===== src/rtl/reg_scoreboard.sv =====
// Register-hazard scoreboard: one pending-writeback counter per architectural register.
// Drives the ID-stage stall when a source is still in flight or the destination counter is saturated.
module reg_sb_cnt #(
  parameter int CNT_W = 2
) (
  input  logic             i_clk,
  input  logic             i_rst,
  input  logic             i_inc,
  input  logic             i_ret,
  output logic [CNT_W-1:0] o_cnt
);
  logic [CNT_W-1:0] r_cnt;

  // A simultaneous issue and retire cancel out, so the count is left alone.
  always_ff @(posedge i_clk) begin
    if (!i_rst)               r_cnt <= '0;
    else if (i_inc && !i_ret) r_cnt <= r_cnt + CNT_W'(1);
    else if (i_ret && !i_inc) r_cnt <= r_cnt - CNT_W'(1);
  end

  assign o_cnt = r_cnt;
endmodule

module reg_scoreboard #(
  parameter int REG_ADDR_W = 5,
  parameter int NUM_SRC    = 2,
  parameter int CNT_W      = 2,
  parameter int WB_BYPASS  = 1
) (
  input  logic                          i_clk,
  input  logic                          i_rst,
  input  logic                          i_issue_valid,
  input  logic                          i_issue_wb_en,
  input  logic [REG_ADDR_W-1:0]         i_issue_dest,
  input  logic [NUM_SRC*REG_ADDR_W-1:0] i_src_addr,
  input  logic [NUM_SRC-1:0]            i_src_used,
  input  logic                          i_wb_valid,
  input  logic [REG_ADDR_W-1:0]         i_wb_dest,
  output logic                          o_stall,
  output logic [NUM_SRC-1:0]            o_src_pending,
  output logic                          o_dest_full,
  output logic [REG_ADDR_W+CNT_W-1:0]   o_total_pending,
  output logic                          o_idle,
  output logic                          o_err_underflow
);
  localparam int NUM_REGS = 2**REG_ADDR_W;
  localparam int TOT_W    = REG_ADDR_W + CNT_W;

  logic [NUM_REGS-1:0][CNT_W-1:0] w_cnt;
  logic [CNT_W-1:0]               w_dest_cnt;
  logic [CNT_W-1:0]               w_wb_cnt;
  logic                           w_inc;
  logic                           w_ret;
  logic                           w_wb_nz;
  logic                           w_under;
  logic [TOT_W-1:0]               r_total;
  logic                           r_err;

  // $zero is hardwired, so it never holds a pending write.
  assign w_cnt[0] = '0;

  genvar r;
  generate
    for (r = 1; r < NUM_REGS; r++) begin : g_reg
      reg_sb_cnt #(.CNT_W(CNT_W)) u_cnt (
        .i_clk (i_clk),
        .i_rst (i_rst),
        .i_inc (w_inc && (i_issue_dest == REG_ADDR_W'(r))),
        .i_ret (w_ret && (i_wb_dest == REG_ADDR_W'(r))),
        .o_cnt (w_cnt[r])
      );
    end
  endgenerate

  genvar i;
  generate
    for (i = 0; i < NUM_SRC; i++) begin : g_src
      logic [REG_ADDR_W-1:0] w_src;
      logic [CNT_W-1:0]      w_scnt;
      logic                  w_byp;
      assign w_src  = i_src_addr[i*REG_ADDR_W +: REG_ADDR_W];
      assign w_scnt = w_cnt[w_src];
      // Last outstanding write landing this cycle is forwarded, so no hazard.
      assign w_byp  = (WB_BYPASS != 0) && i_wb_valid && (i_wb_dest == w_src) &&
                      (w_scnt == CNT_W'(1));
      assign o_src_pending[i] = i_src_used[i] && (w_src != '0) && (w_scnt != '0) && !w_byp;
    end
  endgenerate

  assign w_dest_cnt  = w_cnt[i_issue_dest];
  assign w_wb_cnt    = w_cnt[i_wb_dest];
  // Deliberately ignores a same-cycle retire to the destination.
  assign o_dest_full = i_issue_valid && i_issue_wb_en && (i_issue_dest != '0) &&
                       (w_dest_cnt == {CNT_W{1'b1}});
  assign o_stall     = i_issue_valid && ((|o_src_pending) || o_dest_full);
  assign w_inc       = i_issue_valid && !o_stall && i_issue_wb_en && (i_issue_dest != '0);
  assign w_wb_nz     = i_wb_valid && (i_wb_dest != '0);
  assign w_ret       = w_wb_nz && (w_wb_cnt != '0);
  assign w_under     = w_wb_nz && (w_wb_cnt == '0);

  always_ff @(posedge i_clk) begin
    if (!i_rst) begin
      r_total <= '0;
      r_err   <= 1'b0;
    end else begin
      r_total <= r_total + TOT_W'(w_inc) - TOT_W'(w_ret);
      if (w_under) r_err <= 1'b1;
    end
  end

  assign o_total_pending = r_total;
  assign o_idle          = (r_total == '0);
  assign o_err_underflow = r_err;
endmodule

===== config.mk =====
export PLATFORM = ihp-sg13g2
export DESIGN_NAME = reg_scoreboard
export DESIGN_NICKNAME = d
export VERILOG_FILES = /design/src/rtl/reg_scoreboard.sv
export SDC_FILE = /design/constraint.sdc
export NUM_CORES = 1
export LEC_CHECK = 0
export BUFFER_PORTS_ARGS = -buffer_cell sg13g2_buf_2
export CAP_MARGIN = 20
export CORE_ASPECT_RATIO = 1.4
export CORE_MARGIN = 20
export CORE_UTILIZATION = 35
export CTS_CLUSTER_SIZE = 4
export DETAILED_ROUTE_END_ITERATION = 10
export GPL_TIMING_DRIVEN = 1
export HOLD_SLACK_MARGIN = 0.15
export PLACE_DENSITY = 0.57
export SETUP_SLACK_MARGIN = 0.2
export SLEW_MARGIN = 20
export SYNTH_ARGS = -nofsm -noshare
export SYNTH_HDL_FRONTEND = slang
export SYNTH_SLANG_ARGS = --single-unit

===== constraint.sdc =====
create_clock -name i_clk -period 3.4 [get_ports i_clk]
set_input_delay 0.17 -clock i_clk [delete_from_list [all_inputs] [get_ports i_clk]]
set_output_delay 0.17 -clock i_clk [all_outputs]
set_load 0.02 [all_outputs]

===== ihp-sg13g2_excerpts/config.mk =====
# Excerpt of ihp-sg13g2/config.mk
# A value set with ?= is a default, which the design's own settings replace.
export DONT_USE_CELLS += \
sg13g2_lgcp_1 \
sg13g2_sighold \
sg13g2_slgcp_1 \
sg13g2_dfrbp_2
export IO_PLACER_V ?= Metal2
export IO_PLACER_H ?= Metal3
export MIN_ROUTING_LAYER    ?= Metal2
export MAX_ROUTING_LAYER    ?= Metal5

===== ihp-sg13g2_excerpts/tech.lef =====
# Excerpt of ihp-sg13g2/lef/sg13g2_tech.lef
LAYER Metal2
  TYPE ROUTING ;
  DIRECTION VERTICAL ;
  PITCH 0.48 ;
  WIDTH 0.20 ;
END Metal2
LAYER Metal3
  TYPE ROUTING ;
  DIRECTION HORIZONTAL ;
  PITCH 0.42 ;
  WIDTH 0.20 ;
END Metal3
LAYER Metal4
  TYPE ROUTING ;
  DIRECTION VERTICAL ;
  PITCH 0.48 ;
  WIDTH 0.20 ;
END Metal4
LAYER Metal5
  TYPE ROUTING ;
  DIRECTION HORIZONTAL ;
  PITCH 0.42 ;
  WIDTH 0.20 ;
END Metal5
# Excerpt of ihp-sg13g2/lef/sg13g2_stdcell.lef
SITE CoreSite
  CLASS CORE ;
  SIZE 0.48 BY 3.78 ;
END CoreSite

===== ihp-sg13g2_excerpts/setRC.tcl =====
# Excerpt of ihp-sg13g2/setRC.tcl
# kohm/um and pF/um, for estimates until the routed wires are extracted.
set_layer_rc -layer Metal2 -resistance 2.53519E-03 -capacitance 1.69121E-04
set_layer_rc -layer Metal3 -resistance 1.54329E-03 -capacitance 1.82832E-04
set_layer_rc -layer Metal4 -resistance 6.31424E-04 -capacitance 1.66454E-04
set_layer_rc -layer Metal5 -resistance 6.84051E-04 -capacitance 8.57431E-05
set_wire_rc -signal -resistance 2.07259E-03 -capacitance 1.73072E-04
set_wire_rc -clock -resistance 2.48603E-03 -capacitance 1.44812E-04

===== ihp-sg13g2_excerpts/cells.lib =====
/* An excerpt, not the whole library; the values are those that the flow read. Cells: for some kinds
   of gate, the type with the most total area after synthesis (run 1). Some cells of the worst setup
   path after synthesis (run 1) are included. Delay tables are given for some arcs of that path, cut
   to the rows and columns near its slews and loads. Where several tables fit an arc's edges, the
   slowest sets its delay; tables that set no delay on this path are left out. Everything else is
   left out. */
/* ihp-sg13g2/lib/sg13g2_stdcell_typ_1p20V_25C.lib */
library (sg13g2_stdcell_typ_1p20V_25C) {
  delay_model : table_lookup;
  capacitive_load_unit (1,pf);
  leakage_power_unit : "1pW";
  time_unit : "1ns";
  voltage_unit : "1V";
  nom_temperature : 25;
  nom_voltage : 1.2;
  operating_conditions (sg13g2_stdcell_typ_1p20V_25C) {
    process : 1;
    temperature : 25;
    voltage : 1.2;
  }
  lu_table_template (TIMING_DELAY_7x7ds1) {
    variable_1 : input_net_transition;
    variable_2 : total_output_net_capacitance;
  }
  cell (sg13g2_a22oi_1) {
    area : 10.8486;
    pin (Y) {
      direction : "output";
      function : "!((A1*A2)+(B1*B2))";
      timing () {
        related_pin : "B2";
        timing_sense : negative_unate;
        timing_type : combinational;
        when : "(A1 * !A2)";
        cell_fall (TIMING_DELAY_7x7ds1) {
          index_1 ("0.0186, 0.0966, 0.174");
          index_2 ("0.001, 0.0234");
          values ( \
            "0.0346027, 0.128508", \
            "0.0598503, 0.170419", \
            "0.0741788, 0.206527" \
          );
        }
      }
    }
    pin (A1) {
      direction : "input";
      capacitance : 0.00310361;
    }
    pin (A2) {
      direction : "input";
      capacitance : 0.00309569;
    }
    pin (B1) {
      direction : "input";
      capacitance : 0.00303787;
    }
    pin (B2) {
      direction : "input";
      capacitance : 0.00301539;
    }
  }
  cell (sg13g2_buf_2) {
    area : 9.072;
    pin (X) {
      direction : "output";
      function : "A";
      timing () {
        related_pin : "A";
        timing_sense : positive_unate;
        timing_type : combinational;
        cell_rise (TIMING_DELAY_7x7ds1) {
          index_1 ("0.0186, 0.0966");
          index_2 ("0.001, 0.0468");
          values ( \
            "0.0560683, 0.126202", \
            "0.0935084, 0.164723" \
          );
        }
      }
    }
    pin (A) {
      direction : "input";
      capacitance : 0.00261926;
    }
  }
  cell (sg13g2_buf_8) {
    area : 23.5872;
    pin (X) {
      direction : "output";
      function : "A";
      timing () {
        related_pin : "A";
        timing_sense : positive_unate;
        timing_type : combinational;
        cell_rise (TIMING_DELAY_7x7ds1) {
          index_1 ("0.0966, 0.174, 0.3294");
          index_2 ("0.001, 0.1872, 0.312");
          values ( \
            "0.0936785, 0.167695, 0.211413", \
            "0.118276, 0.194256, 0.23788", \
            "0.153844, 0.234287, 0.277558" \
          );
        }
      }
    }
    pin (A) {
      direction : "input";
      capacitance : 0.00856578;
    }
  }
  cell (sg13g2_dfrbpq_1) {
    area : 48.9888;
    cell_leakage_power : 510.516;
    pin (Q) {
      direction : "output";
      function : "IQ";
    }
    pin (CLK) {
      direction : "input";
      capacitance : 0.00276968;
    }
    pin (D) {
      direction : "input";
      capacitance : 0.00141962;
    }
    pin (RESET_B) {
      direction : "input";
      capacitance : 0.00508666;
    }
    ff (IQ,IQN) {
      clear : "RESET_B'";
      clocked_on : "CLK";
      next_state : "D";
    }
  }
  cell (sg13g2_mux4_1) {
    area : 38.1024;
    cell_leakage_power : 464.975;
    pin (X) {
      direction : "output";
      function : "(A0*(!S0*!S1))+(A1*(S0*!S1))+(A2*(!S0*S1))+(A3*(S0*S1))";
      timing () {
        related_pin : "S0";
        timing_sense : negative_unate;
        timing_type : combinational;
        when : "(A2 * !A3 * S1)";
        cell_fall (TIMING_DELAY_7x7ds1) {
          index_1 ("0.0186, 0.0966");
          index_2 ("0.001, 0.0234, 0.039");
          values ( \
            "0.194835, 0.275779, 0.316005", \
            "0.234428, 0.315231, 0.355565" \
          );
        }
      }
    }
    pin (A0) {
      direction : "input";
      capacitance : 0.0027824;
    }
    pin (A1) {
      direction : "input";
      capacitance : 0.00275974;
    }
    pin (A2) {
      direction : "input";
      capacitance : 0.00278105;
    }
    pin (A3) {
      direction : "input";
      capacitance : 0.00284281;
    }
    pin (S0) {
      direction : "input";
      capacitance : 0.00824878;
    }
    pin (S1) {
      direction : "input";
      capacitance : 0.00501805;
    }
  }
  cell (sg13g2_nor2_1) {
    area : 7.2576;
    cell_leakage_power : 82.9235;
    pin (Y) {
      direction : "output";
      function : "!(A+B)";
    }
    pin (A) {
      direction : "input";
      capacitance : 0.00304068;
    }
    pin (B) {
      direction : "input";
      capacitance : 0.00291906;
    }
  }
  cell (sg13g2_nor3_2) {
    area : 16.3296;
    pin (Y) {
      direction : "output";
      function : "!(A+B+C)";
      timing () {
        related_pin : "B";
        timing_sense : negative_unate;
        timing_type : combinational;
        cell_rise (TIMING_DELAY_7x7ds1) {
          index_1 ("0.0186, 0.0966, 0.174");
          index_2 ("0.001, 0.0468");
          values ( \
            "0.0646975, 0.269395", \
            "0.0892436, 0.298488", \
            "0.103805, 0.324675" \
          );
        }
      }
      timing () {
        related_pin : "C";
        timing_sense : negative_unate;
        timing_type : combinational;
        cell_fall (TIMING_DELAY_7x7ds1) {
          index_1 ("0.0186, 0.0966");
          index_2 ("0.001, 0.0468, 0.078");
          values ( \
            "0.0219158, 0.0750388, 0.109612", \
            "0.0433905, 0.121461, 0.158881" \
          );
        }
      }
    }
    pin (A) {
      direction : "input";
      capacitance : 0.00575969;
    }
    pin (B) {
      direction : "input";
      capacitance : 0.0057518;
    }
    pin (C) {
      direction : "input";
      capacitance : 0.00557185;
    }
  }
}

# After elaboration in Yosys (flattened, before gate mapping)
# Index checks and enable logic that the tools add are counted.
[classes] n_addsub=64 order_cmp=4 eq_ne=67 muxes=70 reduce_logical=251
[op_table] operator="5-bit == test, second input constant" n=32
[op_table] operator="1-bit logical AND" n=144
[op_table] operator="2-bit 2-to-1 mux" n=66
[op_table] operator="5-bit by 4-bit == test with 1-bit output, second input constant" n=16
[op_table] operator="2-bit nonzero test" n=34
[op_table] operator="1-bit zero test" n=65
[op_table] operator="2-bit by 1-bit adder with 2-bit output, second input constant" n=31
[op_table] operator="2-bit by 1-bit subtractor with 2-bit output, second input constant" n=31
[op_table] operator="2-bit binary-select mux with 5-bit select" n=4
[op_table] operator="5-bit by 3-bit == test with 1-bit output, second input constant" n=8
[op_table] operator="5-bit by 6-bit < comparator with 1-bit output, second input constant" n=4
[op_table] operator="5-bit by 2-bit == test with 1-bit output, second input constant" n=4
[op_table] operator="5-bit nonzero test" n=4
[op_table] operator="5-bit by 1-bit == test with 1-bit output, second input constant" n=2
[op_table] operator="5-bit == test" n=2
[op_table] operator="7-bit by 1-bit adder with 7-bit output" n=1
[op_table] operator="7-bit zero test" n=1
[op_table] operator="7-bit by 1-bit subtractor with 7-bit output" n=1
[op_table] operator="2-bit by 1-bit == test with 1-bit output, second input constant" n=2
[op_table] operator="2-bit == test, second input constant" n=1
[op_table] operator="2-bit zero test" n=1
[op_table] operator="2-bit OR reduction" n=1
[op_table] operator="1-bit logical OR" n=1
[totals] ff_bits=70 in_bits=27 out_inout_bits=13 word_cells=489

# Logic depth before layout (Yosys ltp)
# Gate-level depths: netlist (run 1).
[depth] word_depth=18 ltp_mapped=13 depth_no_buf=8

# Cells and area by module
# Synthesis (run 1) repeated with hierarchy kept, for this count alone.
[hier_totals] cells_unflattened=804 hier_area_um2=12778.6
[by_module_without_submodules] mod="reg_sb_cnt" instances=31 cells_per_inst=12 area_per_inst_um2=210.5 seq_area_each_um2=98.0
[by_module_without_submodules] mod="reg_scoreboard" instances=1 cells_per_inst=432 area_per_inst_um2=6254.0 seq_area_each_um2=391.9

# Least setup slack after synthesis (run 1)
# No wires, ideal clock.
[synth_path] kind="in2reg" startpoint="input i_src_addr[6]" endpoint="register g_reg[3].u_cnt.r_cnt[0]" setup_time_ns=0.126 t_arrival_ns=1.580 required_time_ns=3.274 slack_ns=1.694 path_stages=12 path_buffers=4 path_cell_list="buf_2 > buf_4 > mux4_1 > a22oi_1 > a22oi_1 > nor3_2 > nor3_2 > buf_4 > nor4_2 > buf_8 > a21oi_1 > nor3_2"
[synth_via] elab_chain_cells=17 word_cells_on_any_way=25 classes_between="eq/ne: 2; mux: 3; reduce/logical: 20"
[synth_rtl] element="start: declaration" line_no="35" rtl="input logic [NUM_SRC*REG_ADDR_W-1:0] i_src_addr,"
[synth_rtl] element="2-bit binary-select mux with 5-bit select" line_no="82" rtl="assign w_scnt = w_cnt[w_src];"
[synth_rtl] element="2-bit 2-to-1 mux (not written as such)" line_no="82"
[synth_rtl] element="2-bit by 1-bit == test with 1-bit output" line_no="85" rtl="(w_scnt == CNT_W'(1));"
[synth_rtl] element="1-bit logical AND" line_no="84" rtl="assign w_byp = (WB_BYPASS != 0) && i_wb_valid && (i_wb_dest == w_src) &&"
[synth_rtl] element="1-bit zero test" line_no="86" rtl="assign o_src_pending[i] = i_src_used[i] && (w_src != '0) && (w_scnt != '0) && !w_byp;"
[synth_rtl] element="1-bit logical AND *" line_no="86"
[synth_rtl] element="via o_src_pending[1]" line_no="40" rtl="output logic [NUM_SRC-1:0] o_src_pending,"
[synth_rtl] element="2-bit OR reduction *" line_no="95" rtl="assign o_stall = i_issue_valid && ((|o_src_pending) || o_dest_full);"
[synth_rtl] element="1-bit logical OR *" line_no="95"
[synth_rtl] element="1-bit logical AND *" line_no="95"
[synth_rtl] element="1-bit zero test *" line_no="96" rtl="assign w_inc = i_issue_valid && !o_stall && i_issue_wb_en && (i_issue_dest != '0);"
[synth_rtl] element="1-bit logical AND * (3 in series)" line_no="96"
[synth_rtl] element="1-bit logical AND *" line_no="68" rtl=".i_inc (w_inc && (i_issue_dest == REG_ADDR_W'(r))),"
[synth_rtl] element="1-bit zero test" line_no="18" rtl="else if (i_ret && !i_inc) r_cnt <= r_cnt - CNT_W'(1);"
[synth_rtl] element="1-bit logical AND" line_no="18"
[synth_rtl] element="2-bit nonzero test (no line)"
[synth_rtl] element="end signal: assignment" line_no="17" rtl="else if (i_inc && !i_ret) r_cnt <= r_cnt + CNT_W'(1);"
[synth_rtl] element="end signal: assignment" line_no="18"
[synth_rtl] element="end: declaration" line_no="12" rtl="logic [CNT_W-1:0] r_cnt;"
# Mark *: on every way through the listed nets, which the timed path passes. The rest lies on a longest branch. The select of a mux whose other input is x is not followed.
# A chain may end at the register's enable or synchronous reset.

# Worst setup path in the final report (run 1)
[layout_path] startpoint="input i_issue_dest[0]" endpoint="register g_reg[30].u_cnt.r_cnt[0]"
[layout_via] elab_chain_cells=14 word_cells_on_any_way=19 classes_between="eq/ne: 2; mux: 3; reduce/logical: 14"
[layout_rtl] element="start: declaration" line_no="34" rtl="input logic [REG_ADDR_W-1:0] i_issue_dest,"
[layout_rtl] element="2-bit binary-select mux with 5-bit select" line_no="90" rtl="assign w_dest_cnt = w_cnt[i_issue_dest];"
[layout_rtl] element="2-bit 2-to-1 mux (not written as such)" line_no="90"
[layout_rtl] element="2-bit == test" line_no="94" rtl="(w_dest_cnt == {CNT_W{1'b1}});"
[layout_rtl] element="1-bit logical AND" line_no="93" rtl="assign o_dest_full = i_issue_valid && i_issue_wb_en && (i_issue_dest != '0) &&"
[layout_rtl] element="1-bit logical OR" line_no="95"
[layout_rtl] element="1-bit logical AND" line_no="95"
[layout_rtl] element="1-bit zero test" line_no="96"
[layout_rtl] element="1-bit logical AND (3 in series)" line_no="96"
[layout_rtl] element="1-bit logical AND *" line_no="68"
[layout_rtl] element="1-bit zero test" line_no="18"
[layout_rtl] element="1-bit logical AND" line_no="18"
[layout_rtl] element="2-bit nonzero test (no line)"
[layout_rtl] element="end signal: assignment" line_no="17"
[layout_rtl] element="end signal: assignment" line_no="18"
[layout_rtl] element="end: declaration" line_no="12"
# Every way passes the cells marked *; elsewhere a longest branch is shown, timed or not. The select of a mux whose other input is x is not followed.

# Cells and area after synthesis (run 1), for the excerpt's cell types
[synth_cells_by_type] cell_type="dfrbpq_1" n=70 total_area_um2=3429.2
[synth_cells_by_type] cell_type="mux4_1" n=40 total_area_um2=1524.1
[synth_cells_by_type] cell_type="nor2_1" n=66 total_area_um2=479.0
[synth_cells_by_type] cell_type="buf_2" n=47 total_area_um2=426.4
[synth_cells_by_type] cell_type="buf_8" n=12 total_area_um2=283.0
[synth_cells_by_type] cell_type="a22oi_1" n=24 total_area_um2=260.4
[synth_cells_by_type] cell_type="nor3_2" n=10 total_area_um2=163.3
[synth_cells_by_type] cell_type="types not in the excerpt (30)" n=627 total_area_um2=6513.7
[synth_cells_by_type] cell_type="all cells" n=896 total_area_um2=13079.1

# Slew, load and delay along the worst setup path after synthesis (run 1)
# No wires, ideal clock.
[synth_launch] kind="in2reg" port_arrival_ns=0.1700
[synth_arcs] cell_type="buf_2" pins="A -> X" edges="rise -> rise" input_transition_ns=0.0000 load_pF=0.0116 arc_delay_ns=0.0633
[synth_arcs] cell_type="buf_4" pins="A -> X" edges="rise -> rise" input_transition_ns=0.0349 load_pF=0.0582 arc_delay_ns=0.1264
[synth_arcs] cell_type="mux4_1" pins="S0 -> X" edges="rise -> fall" input_transition_ns=0.0737 load_pF=0.0030 arc_delay_ns=0.2302
[synth_arcs] cell_type="a22oi_1" pins="A2 -> Y" edges="fall -> rise" input_transition_ns=0.0387 load_pF=0.0031 arc_delay_ns=0.0814
[synth_arcs] cell_type="a22oi_1" pins="B2 -> Y" edges="rise -> fall" input_transition_ns=0.0688 load_pF=0.0058 arc_delay_ns=0.0731
[synth_arcs] cell_type="nor3_2" pins="B -> Y" edges="fall -> rise" input_transition_ns=0.0750 load_pF=0.0057 arc_delay_ns=0.1040
[synth_arcs] cell_type="nor3_2" pins="C -> Y" edges="rise -> fall" input_transition_ns=0.0775 load_pF=0.0154 arc_delay_ns=0.0608
[synth_arcs] cell_type="buf_4" pins="A -> X" edges="fall -> fall" input_transition_ns=0.0492 load_pF=0.0500 arc_delay_ns=0.1113
[synth_arcs] cell_type="nor4_2" pins="A -> Y" edges="fall -> rise" input_transition_ns=0.0527 load_pF=0.0232 arc_delay_ns=0.2555
[synth_arcs] cell_type="buf_8" pins="A -> X" edges="rise -> rise" input_transition_ns=0.2618 load_pF=0.0400 arc_delay_ns=0.1548
[synth_arcs] cell_type="a21oi_1" pins="A1 -> Y" edges="rise -> fall" input_transition_ns=0.0437 load_pF=0.0058 arc_delay_ns=0.0698
[synth_arcs] cell_type="nor3_2" pins="B -> Y" edges="fall -> rise" input_transition_ns=0.0596 load_pF=0.0014 arc_delay_ns=0.0795
[synth_capture] t_arrival_ns=1.5801 required_time_ns=3.2736 slack_ns=1.6935

==> impl_metrics.py, run 1 <==
metrics = {
    "run_status": {
        "status": "finished, violations left",
        "failed_checks": "max-fanout violations",
    },
    "synthesis": {
        "yosysWarnings": 1,
        "synthTopCellsByArea": "dfrbpq_1 (26%), mux4_1 (12%), mux2_1 (4.0%)",
        "muxShareOfSynthArea_pct": 15.7,
        "synth_xor_area_share_pct": 5.44,
        "synth-simple-area-share_pct": 33.0,
        "synthTopCellsByCount": "dfrbpq_1 (70), nor2_1 (66), buf_1 (56)",
        "ys_seq_area_share_pct": 26.2,
        "yosysMostFrequentCell": "dfrbpq_1",
        "synth_area_per_cell_sq_um": 14.6,
        "synth.distinct_cells": 37,
        "synth_top_cell_by_area": "dfrbpq_1",
        "ys_ff_latch": 70,
        "synthesis.area_sq_mm": 0.0131,
        "synth-main-ff-cell": "dfrbpq_1",
        "synth_top_area_share_pct": 26.2,
        "synth_comb_area_leader": "simple AND/OR/NAND/NOR gates",
        "synth_compound_area_share_pct": 7.84,
        "synthCells": 896,
    },
    "sta": {
        "fmax_mhz": 415,
        "finalSetupTns_ps": 0,
        "drv_fanout": 1,
        "hold_viol": 0,
        "fin_skew_ps": 11.4,
        "rsz0062_at_grt": "false",
        "post-route-period-util_pct": 70.9,
        "setup_viol": 0,
        "tightest_slew_ps": 592,
        "slew_violations": 0,
        "max_slew_margin_pct": 76.4,
        "fin_crit_ps": 2410,
    },
    "drt": {
        "routedWlPerCell_um": 33.1,
        "wl_metal2_um": 17900,
        "drc": 0,
        "via_count": 6739,
        "first_pass_iters": 5,
        "ant_nets": 0,
        "wl_metal3_um": 12200,
        "via_per_inst": 6.93,
        "drt-initial-drc-count": 531,
        "wl_metal4_um": 2110,
        "drt_wl_total_um": 32200,
    },
    "placed_design": {
        "gp_congestion": 0.507,
        "port_buffers": 39,
        "dp_hpwl_um": 25700,
    },
    "pwr": {
        "pwr-share-comb_pct": 11.0,
        "p_int_mw": 1.95,
        "powerDensity_mw_per_mm2": 175,
        "p_switching_mw": 0.471,
        "total_power_mw": 2.42,
        "p_seq_share_pct": 46.6,
        "ir_drop_uv": 5580,
        "p_sw_share_pct": 19.4,
        "pwr-share-clk_pct": 42.4,
        "p_leak_nw": 1450,
    },
    "floorplan": {
        "rows": 59,
        "io_pins": 40,
        "die_y_um": 269,
        "n_tap_cell": 0,
        "dieWidth_um": 203,
        "core-area_sq_mm": 0.0364,
        "die-area_sq_mm": 0.0547,
        "start_util_pct": 35.9,
    },
    "grt": {
        "grt_usage_pct": 7.89,
        "grt_pass1_vias": 6428,
        "grt_overflow": 0,
        "antenna_found_initial": 0,
        "grt_max_degree": 17,
        "grt_pass1_wl_um": 48100,
    },
    "cells_and_area": {
        "fin_nets": 991,
        "multiInputGateArea_sq_mm": 0.00811,
        "diodes": 0,
        "fillers": 2390,
        "drive_gt1_share_pct": 8.33,
        "regArea_sq_mm": 0.00343,
        "area_delta_synth_final_pct": 6.21,
    },
    "cts": {
        "path_clk_slew_ps": 30,
        "cts_buffer_depth": 2,
        "numCtsBuffers": 17,
        "ctsResizeCount": 0,
        "cts-root-buf": "buf_8",
        "h-tree-depth": 4,
        "cts_num_sinks": 70,
        "cts_hold_buf": 1,
        "postCtsSetupBuffers": 0,
        "cts_tree": "built",
        "clock_latency_ps": 310,
    },
    "setup_path": {
        "startpoint_type": "input pin",
        "crit_type": "input pin to register",
        "worstPathMaxFanout": 8,
        "reg2reg_slack_ps": 1040,
        "cp.arrival_ps": 2580,
        "cp-end-kind": "register",
        "required_ps": 3570,
    },
    "min_path": {
        "worst_hold_path_type": "input pin to register",
    },
    "job": {
        "maxCapViolCount": 0,
    },
}
## worst max-delay path, stage by stage
cell	delay [ps]
buf_2	140
buf_1	190
buf_1	180
mux2_1	190
a22oi_1	80
mux4_1	180
or4_1	100
nand3_1	180
nor3_1	520
buf_2	270
buf_1	180
a21oi_1	100
nor3_1	100
## logic make-up after synthesis
family / after synthesis
AOI/OAI and AO/OA: 100
other: 1
and+or+nand+nor: 450
buffers and inverters: 157
muxes: 69
xor gates and xnor gates: 49
DFF: 70
## through the flow
step / utilization, % / hold slack [ps] / std cells / instance area [sq um] / worst slack (ps)
global placement: 35.9 / 270 / 944 / 13100 / 786
detailed placement: 35.9 / 280 / 944 / 13100 / 746
CTS: 38.2 / 189 / 972 / 13900 / 1060
global route: 38.2 / 223 / 972 / 13900 / 857
finish: 38.2 / 193 / 972 / 13900 / 990
floorplan: - / 290 / 965 / 13600 / 1690
## registers in the layout, summed over array words and instances, names as in the netlist
name / flops
o_err_underflow: 1
o_total_pending: 7
g.u_cnt.o_cnt: 62
## per-layer routing
metal | GRT usage [%] | part of all wire [%] | vias up
Metal1 | - | - | 3332
Metal2 | 21.6 | 56 | 3120
Metal3 | 10.6 | 38 | 287
Metal4 | 0.641 | 6.6 | 0
Metal5 | 0 | 0 | -
## layout by cell type, fill, tap and decap left out
master	instances
inv_1	38
a21oi_1	38
nand3_1	49
buf_1	67
nor2_1	66
nor4_1	37
dfrbpq_1	70
dlygate4sd3_1	1
xor2_1	18
o21ai_1	23
and4_1	3
nand4_1	30
and3_1	22
buf_2	40
tiehi	70
nor2b_2	1
a21o_1	3
nand3b_1	12
xnor2_1	31
or4_1	6
mux2_1	29
and2_1	45
nand2_1	51
nor3_1	50
a22oi_1	24
a21oi_2	5
mux4_1	40
nor2b_1	21
nor3_2	10
buf_16	16
nor2_2	1
nor4_2	6
nand2b_1	30
buf_8	2
or2_1	9
a221oi_1	7
or3_1	1
## power by group through the flow
stage          sequential, mW  clock [mW]  combinational (mW)
3_3_place_gp             1.14           0               0.261
4_1_cts                  1.13        1.05               0.263
3_5_place_dp             1.14           0               0.262
5_1_grt                  1.13        1.09               0.286
2_1_floorplan            1.14           0               0.213
6_report                 1.13        1.03               0.266
## path summary, 6_finish.rpt
check	start	to	depth (start not counted)
setup / recovery	i_issue_dest[0]	g_reg[30].u_cnt.o_cnt[0]$_SDFFE_PN0P_	13
hold / removal	i_rst	g_reg[2].u_cnt.o_cnt[0]$_SDFFE_PN0P_	3
setup reg to reg	g_reg[20].u_cnt.o_cnt[1]$_SDFFE_PN0P_	g_reg[30].u_cnt.o_cnt[0]$_SDFFE_PN0P_	10
hold reg to reg	o_err_underflow$_SDFFE_PN0P_	o_err_underflow$_SDFFE_PN0P_	2
## cell type report
| type | instances | area share (%) |
|---|---|---|
| multi-input cells | 668 | 58.4 |
| flip-flops and latches | 70 | 24.7 |
| repair buffers | 109 | 6.40 |
| clock buffers | 17 | 5.39 |
| tie cells | 70 | 3.66 |
| inverters | 28 | 1.10 |
| clock inverters | 10 | 0.392 |
Power figures use the tool's default switching activity.
==> run 2, diff against run 1 <==
--- a/config.mk
+++ b/config.mk
@@ -5,6 +5,7 @@
 export SDC_FILE = /design/constraint.sdc
 export NUM_CORES = 1
 export LEC_CHECK = 0
+export ABC_AREA = 1
 export BUFFER_PORTS_ARGS = -buffer_cell sg13g2_buf_2
 export CAP_MARGIN = 20
 export CORE_ASPECT_RATIO = 1.4
@@ -14,7 +15,7 @@
 export DETAILED_ROUTE_END_ITERATION = 10
 export GPL_TIMING_DRIVEN = 1
 export HOLD_SLACK_MARGIN = 0.15
-export PLACE_DENSITY = 0.57
+export PLACE_DENSITY = 0.59
 export SETUP_SLACK_MARGIN = 0.2
 export SLEW_MARGIN = 20
 export SYNTH_ARGS = -nofsm -noshare
==> constraint.sdc (replaced) <==
create_clock -name i_clk -period 2 [get_ports i_clk]
set_input_delay 0.1 -clock i_clk [delete_from_list [all_inputs] [get_ports i_clk]]
set_output_delay 0.1 -clock i_clk [all_outputs]
set_load 0.02 [all_outputs]
==> run 2 against run 1 <==
Effect of this change: the run ends with max-fanout violations, negative setup slack unresolved; cell count rose by 62%; area after synthesis shrank 0.42%; wire length grew 27%; power increased by 90%; critical path depth is 8 higher; combinational power rose to 3.0 times the previous value; critical path type is now register to register; largest cell class unchanged; highest routed layer is now Metal5.
==> impl_metrics.py, run 2 <==
metrics = {
    "sta": {
        "rsz0062_at_grt": "true",
        "hold_viol": 0,
        "fin_skew_ps": 6.23,
        "drv_fanout": 1,
        "tightest_slew_ps": 343,
        "fmax_mhz": 485,
        "max_slew_margin_pct": 86.3,
        "setup_viol": 2,
        "hold_ws_ps": 208,
        "slew_violations": 0,
        "fin_crit_ps": 2060,
        "setup_ws_ps": -63.7,
        "post-route-period-util_pct": 103,
    },
    "synthesis": {
        "synthTopCellsByArea": "dfrbpq_1 (26%), nand2_1 (13%), a21oi_1 (7.7%)",
        "synthTopCellsByCount": "nand2_1 (237), inv_1 (132), nor2_1 (119)",
        "synthesis.area_sq_mm": 0.0130,
        "synth_top_area_share_pct": 26.3,
        "synthCells": 1149,
        "yosysWarnings": 1,
        "yosysMostFrequentCell": "nand2_1",
        "ys_seq_area_share_pct": 26.3,
        "synth-main-ff-cell": "dfrbpq_1",
        "synth_top_cell_by_area": "dfrbpq_1",
        "synth_area_per_cell_sq_um": 11.3,
        "ys_ff_latch": 70,
        "synth.distinct_cells": 35,
    },
    "setup_path": {
        "slowest_stage": "nand4_1",
        "path_common_cell": "buf_1",
        "reg2reg_depth": 21,
        "crit_type": "register to register",
        "startpoint_type": "register",
        "cp.arrival_ps": 2250,
        "r2r-start": "g_reg[18].u_cnt.o_cnt[0]$_SDFFE_PN0P_",
        "max_stage_delay_ps": 210,
        "reg2reg_slack_ps": -60,
        "required_ps": 2180,
        "cp-end-kind": "register",
        "path_cells": "buf_1 -> o21ai_1 -> nand4_1 -> a21oi_1 -> nand3_1 -> buf_1 -> buf_1 -> buf_1 -> buf_1 -> buf_1 -> buf_2 -> buf_1 -> buf_1 -> buf_1 -> buf_1 -> buf_1 -> buf_1 -> buf_2 -> nand2_2 -> a21oi_2 -> nor2_1",
        "worstPathMaxFanout": 3,
        "r2r-end": "o_err_underflow$_SDFFE_PN0P_",
    },
    "cts": {
        "cts_num_sinks": 70,
        "h-tree-depth": 4,
        "cts_buffer_depth": 2,
        "cts_tree": "built",
        "clock_latency_ps": 300,
        "cts-root-buf": "buf_8",
        "numCtsBuffers": 17,
        "path_clk_slew_ps": 30,
    },
    "job": {
        "maxCapViolCount": 0,
    },
    "pwr": {
        "p_leak_nw": 1220,
        "pwr-share-comb_pct": 17.5,
        "p_seq_share_pct": 43.6,
        "p_sw_share_pct": 23.9,
        "ir_drop_uv": 8220,
        "pwr-share-clk_pct": 38.9,
        "powerDensity_mw_per_mm2": 249,
        "p_int_mw": 3.51,
        "p_switching_mw": 1.10,
    },
    "drt": {
        "drc": 0,
        "drt-initial-drc-count": 675,
        "ant_nets": 0,
        "via_count": 9199,
        "wl_metal2_um": 20700,
        "first_pass_iters": 5,
        "routedWlPerCell_um": 26.0,
        "wl_metal3_um": 16000,
        "drt_wl_total_um": 40800,
        "wl_metal4_um": 4130,
        "via_per_inst": 5.86,
    },
    "cells_and_area": {
        "regArea_sq_mm": 0.00351,
        "diodes": 0,
        "multiInputGateArea_sq_mm": 0.00849,
        "drive_gt1_share_pct": 35.1,
        "fillers": 2262,
        "final_common_cell": "buf_1",
        "most-common-layout-cells": "buf_1 (229), nand2_1 (168), nand2_2 (112)",
        "largest_register_ffs": 62,
        "fin_nets": 1590,
        "area_delta_synth_final_pct": 42.2,
        "final_util_pct": 51.0,
    },
    "floorplan": {
        "n_tap_cell": 0,
        "die-area_sq_mm": 0.0545,
        "die_y_um": 268,
        "rows": 59,
        "start_util_pct": 35.9,
        "dieWidth_um": 203,
        "core-area_sq_mm": 0.0363,
        "io_pins": 40,
    },
    "placed_design": {
        "gp_congestion": 0.543,
        "port_buffers": 39,
        "dp_hpwl_um": 31600,
    },
    "run_status": {
        "failed_checks": "max-fanout violations, negative setup slack",
        "status": "finished, violations left",
    },
    "grt": {
        "grt_overflow": 0,
        "grt_pass1_vias": 8496,
        "grt_max_degree": 17,
        "antenna_found_initial": 0,
        "grt_pass1_wl_um": 59100,
        "grt_usage_pct": 9.58,
    },
    "min_path": {
        "hold_path_end": "g_reg[16].u_cnt.o_cnt[1]$_SDFFE_PN0P_",
        "min_path_cells": 6,
        "holdCritStartpoint": "i_issue_dest[2]",
        "worst_hold_path_type": "input pin to register",
    },
}
## run 2: power groups by stage
stage | Combinational [mW] | Sequential [mW] | Clock [mW]
after floorplan | 0.459 | 2.03 | 0
after global placement | 0.692 | 2.02 | 0
after detailed placement | 0.698 | 2.02 | 0
after CTS | 0.757 | 2.01 | 1.82
after global routing | 0.869 | 2.02 | 1.88
final | 0.806 | 2.01 | 1.80
## run 2: repair_timing
item,in CTS,in global routing
setup buffers,67,22
setup endpoints to repair,68,72
endpoints found under the hold margin,6,0
hold buffers,2,0
resized for setup,210,170
pin swaps,75,91
## run 2: worst max-delay path by stage
stage               slack [ps]                                   from                                     to  depth (start not counted)
detailed placement        -180                        i_issue_dest[1]          o_total_pending[6]$_SDFF_PN0_                         22
floorplan                  230                          i_src_addr[2]   g_reg[5].u_cnt.o_cnt[1]$_SDFFE_PN0P_                         20
CTS                         80  g_reg[24].u_cnt.o_cnt[0]$_SDFFE_PN0P_  g_reg[29].u_cnt.o_cnt[1]$_SDFFE_PN0P_                         21
global placement          -160                        i_issue_dest[1]          o_total_pending[6]$_SDFF_PN0_                         21
global route              -160  g_reg[18].u_cnt.o_cnt[0]$_SDFFE_PN0P_           o_err_underflow$_SDFFE_PN0P_                         21
finish                     -60  g_reg[18].u_cnt.o_cnt[0]$_SDFFE_PN0P_           o_err_underflow$_SDFFE_PN0P_                         21
## run 2: kinds of logic (layout without fill, tap and decap cells)
family          Yosys count  after routing  synth area share (%)
simple gates            614            614                  39.9
compound gates          232            232                  17.1
buf+inv                 215            568                  14.7
flops                    70             70                  26.3
xor+xnor                 17             17                  1.89
other cells               1             70                0.0557
## run 2: cell type report
cell class,count,area share [%]
tie cells,70,2.74
multi-input cells,863,45.9
flip-flops and latches,70,18.9
repair buffers,384,22.2
inverters,157,5.92
clock buffers,17,4.05
clock inverters,10,0.294
## run 2: through the flow
stage / power (mW) / TNS (ps) / instances / cell area, sq um / setup WS (ps)
3_3_place_gp: 2.72 / -5320 / 1453 / 15200 / -159
6_report: 4.62 / -64.2 / 1571 / 18500 / -63.7
4_1_cts: 4.59 / 0 / 1549 / 17500 / 75.3
2_1_floorplan: 2.49 / 0 / 1218 / 13500 / 226
5_1_grt: 4.77 / -3890 / 1571 / 18500 / -160
3_5_place_dp: 2.72 / -6430 / 1453 / 15200 / -178
## run 2: worst max-delay path, delay by kind of cell (launching register included)
family / cells / cell delay (ps)
buffers and inverters: 14 / 1020
and+or+nand+nor: 4 / 440
AOI/OAI and AO/OA: 3 / 300
DFF: 1 / 190
## run 2: routing by layer
| layer | up-vias | track usage, % | share of wire, % |
|---|---|---|---|
| Metal1 | 4536 | - | - |
| Metal2 | 4155 | 25.5 | 51 |
| Metal3 | 502 | 13.5 | 39 |
| Metal4 | 6 | 0.779 | 10 |
| Metal5 | - | 0 | 0.044 |
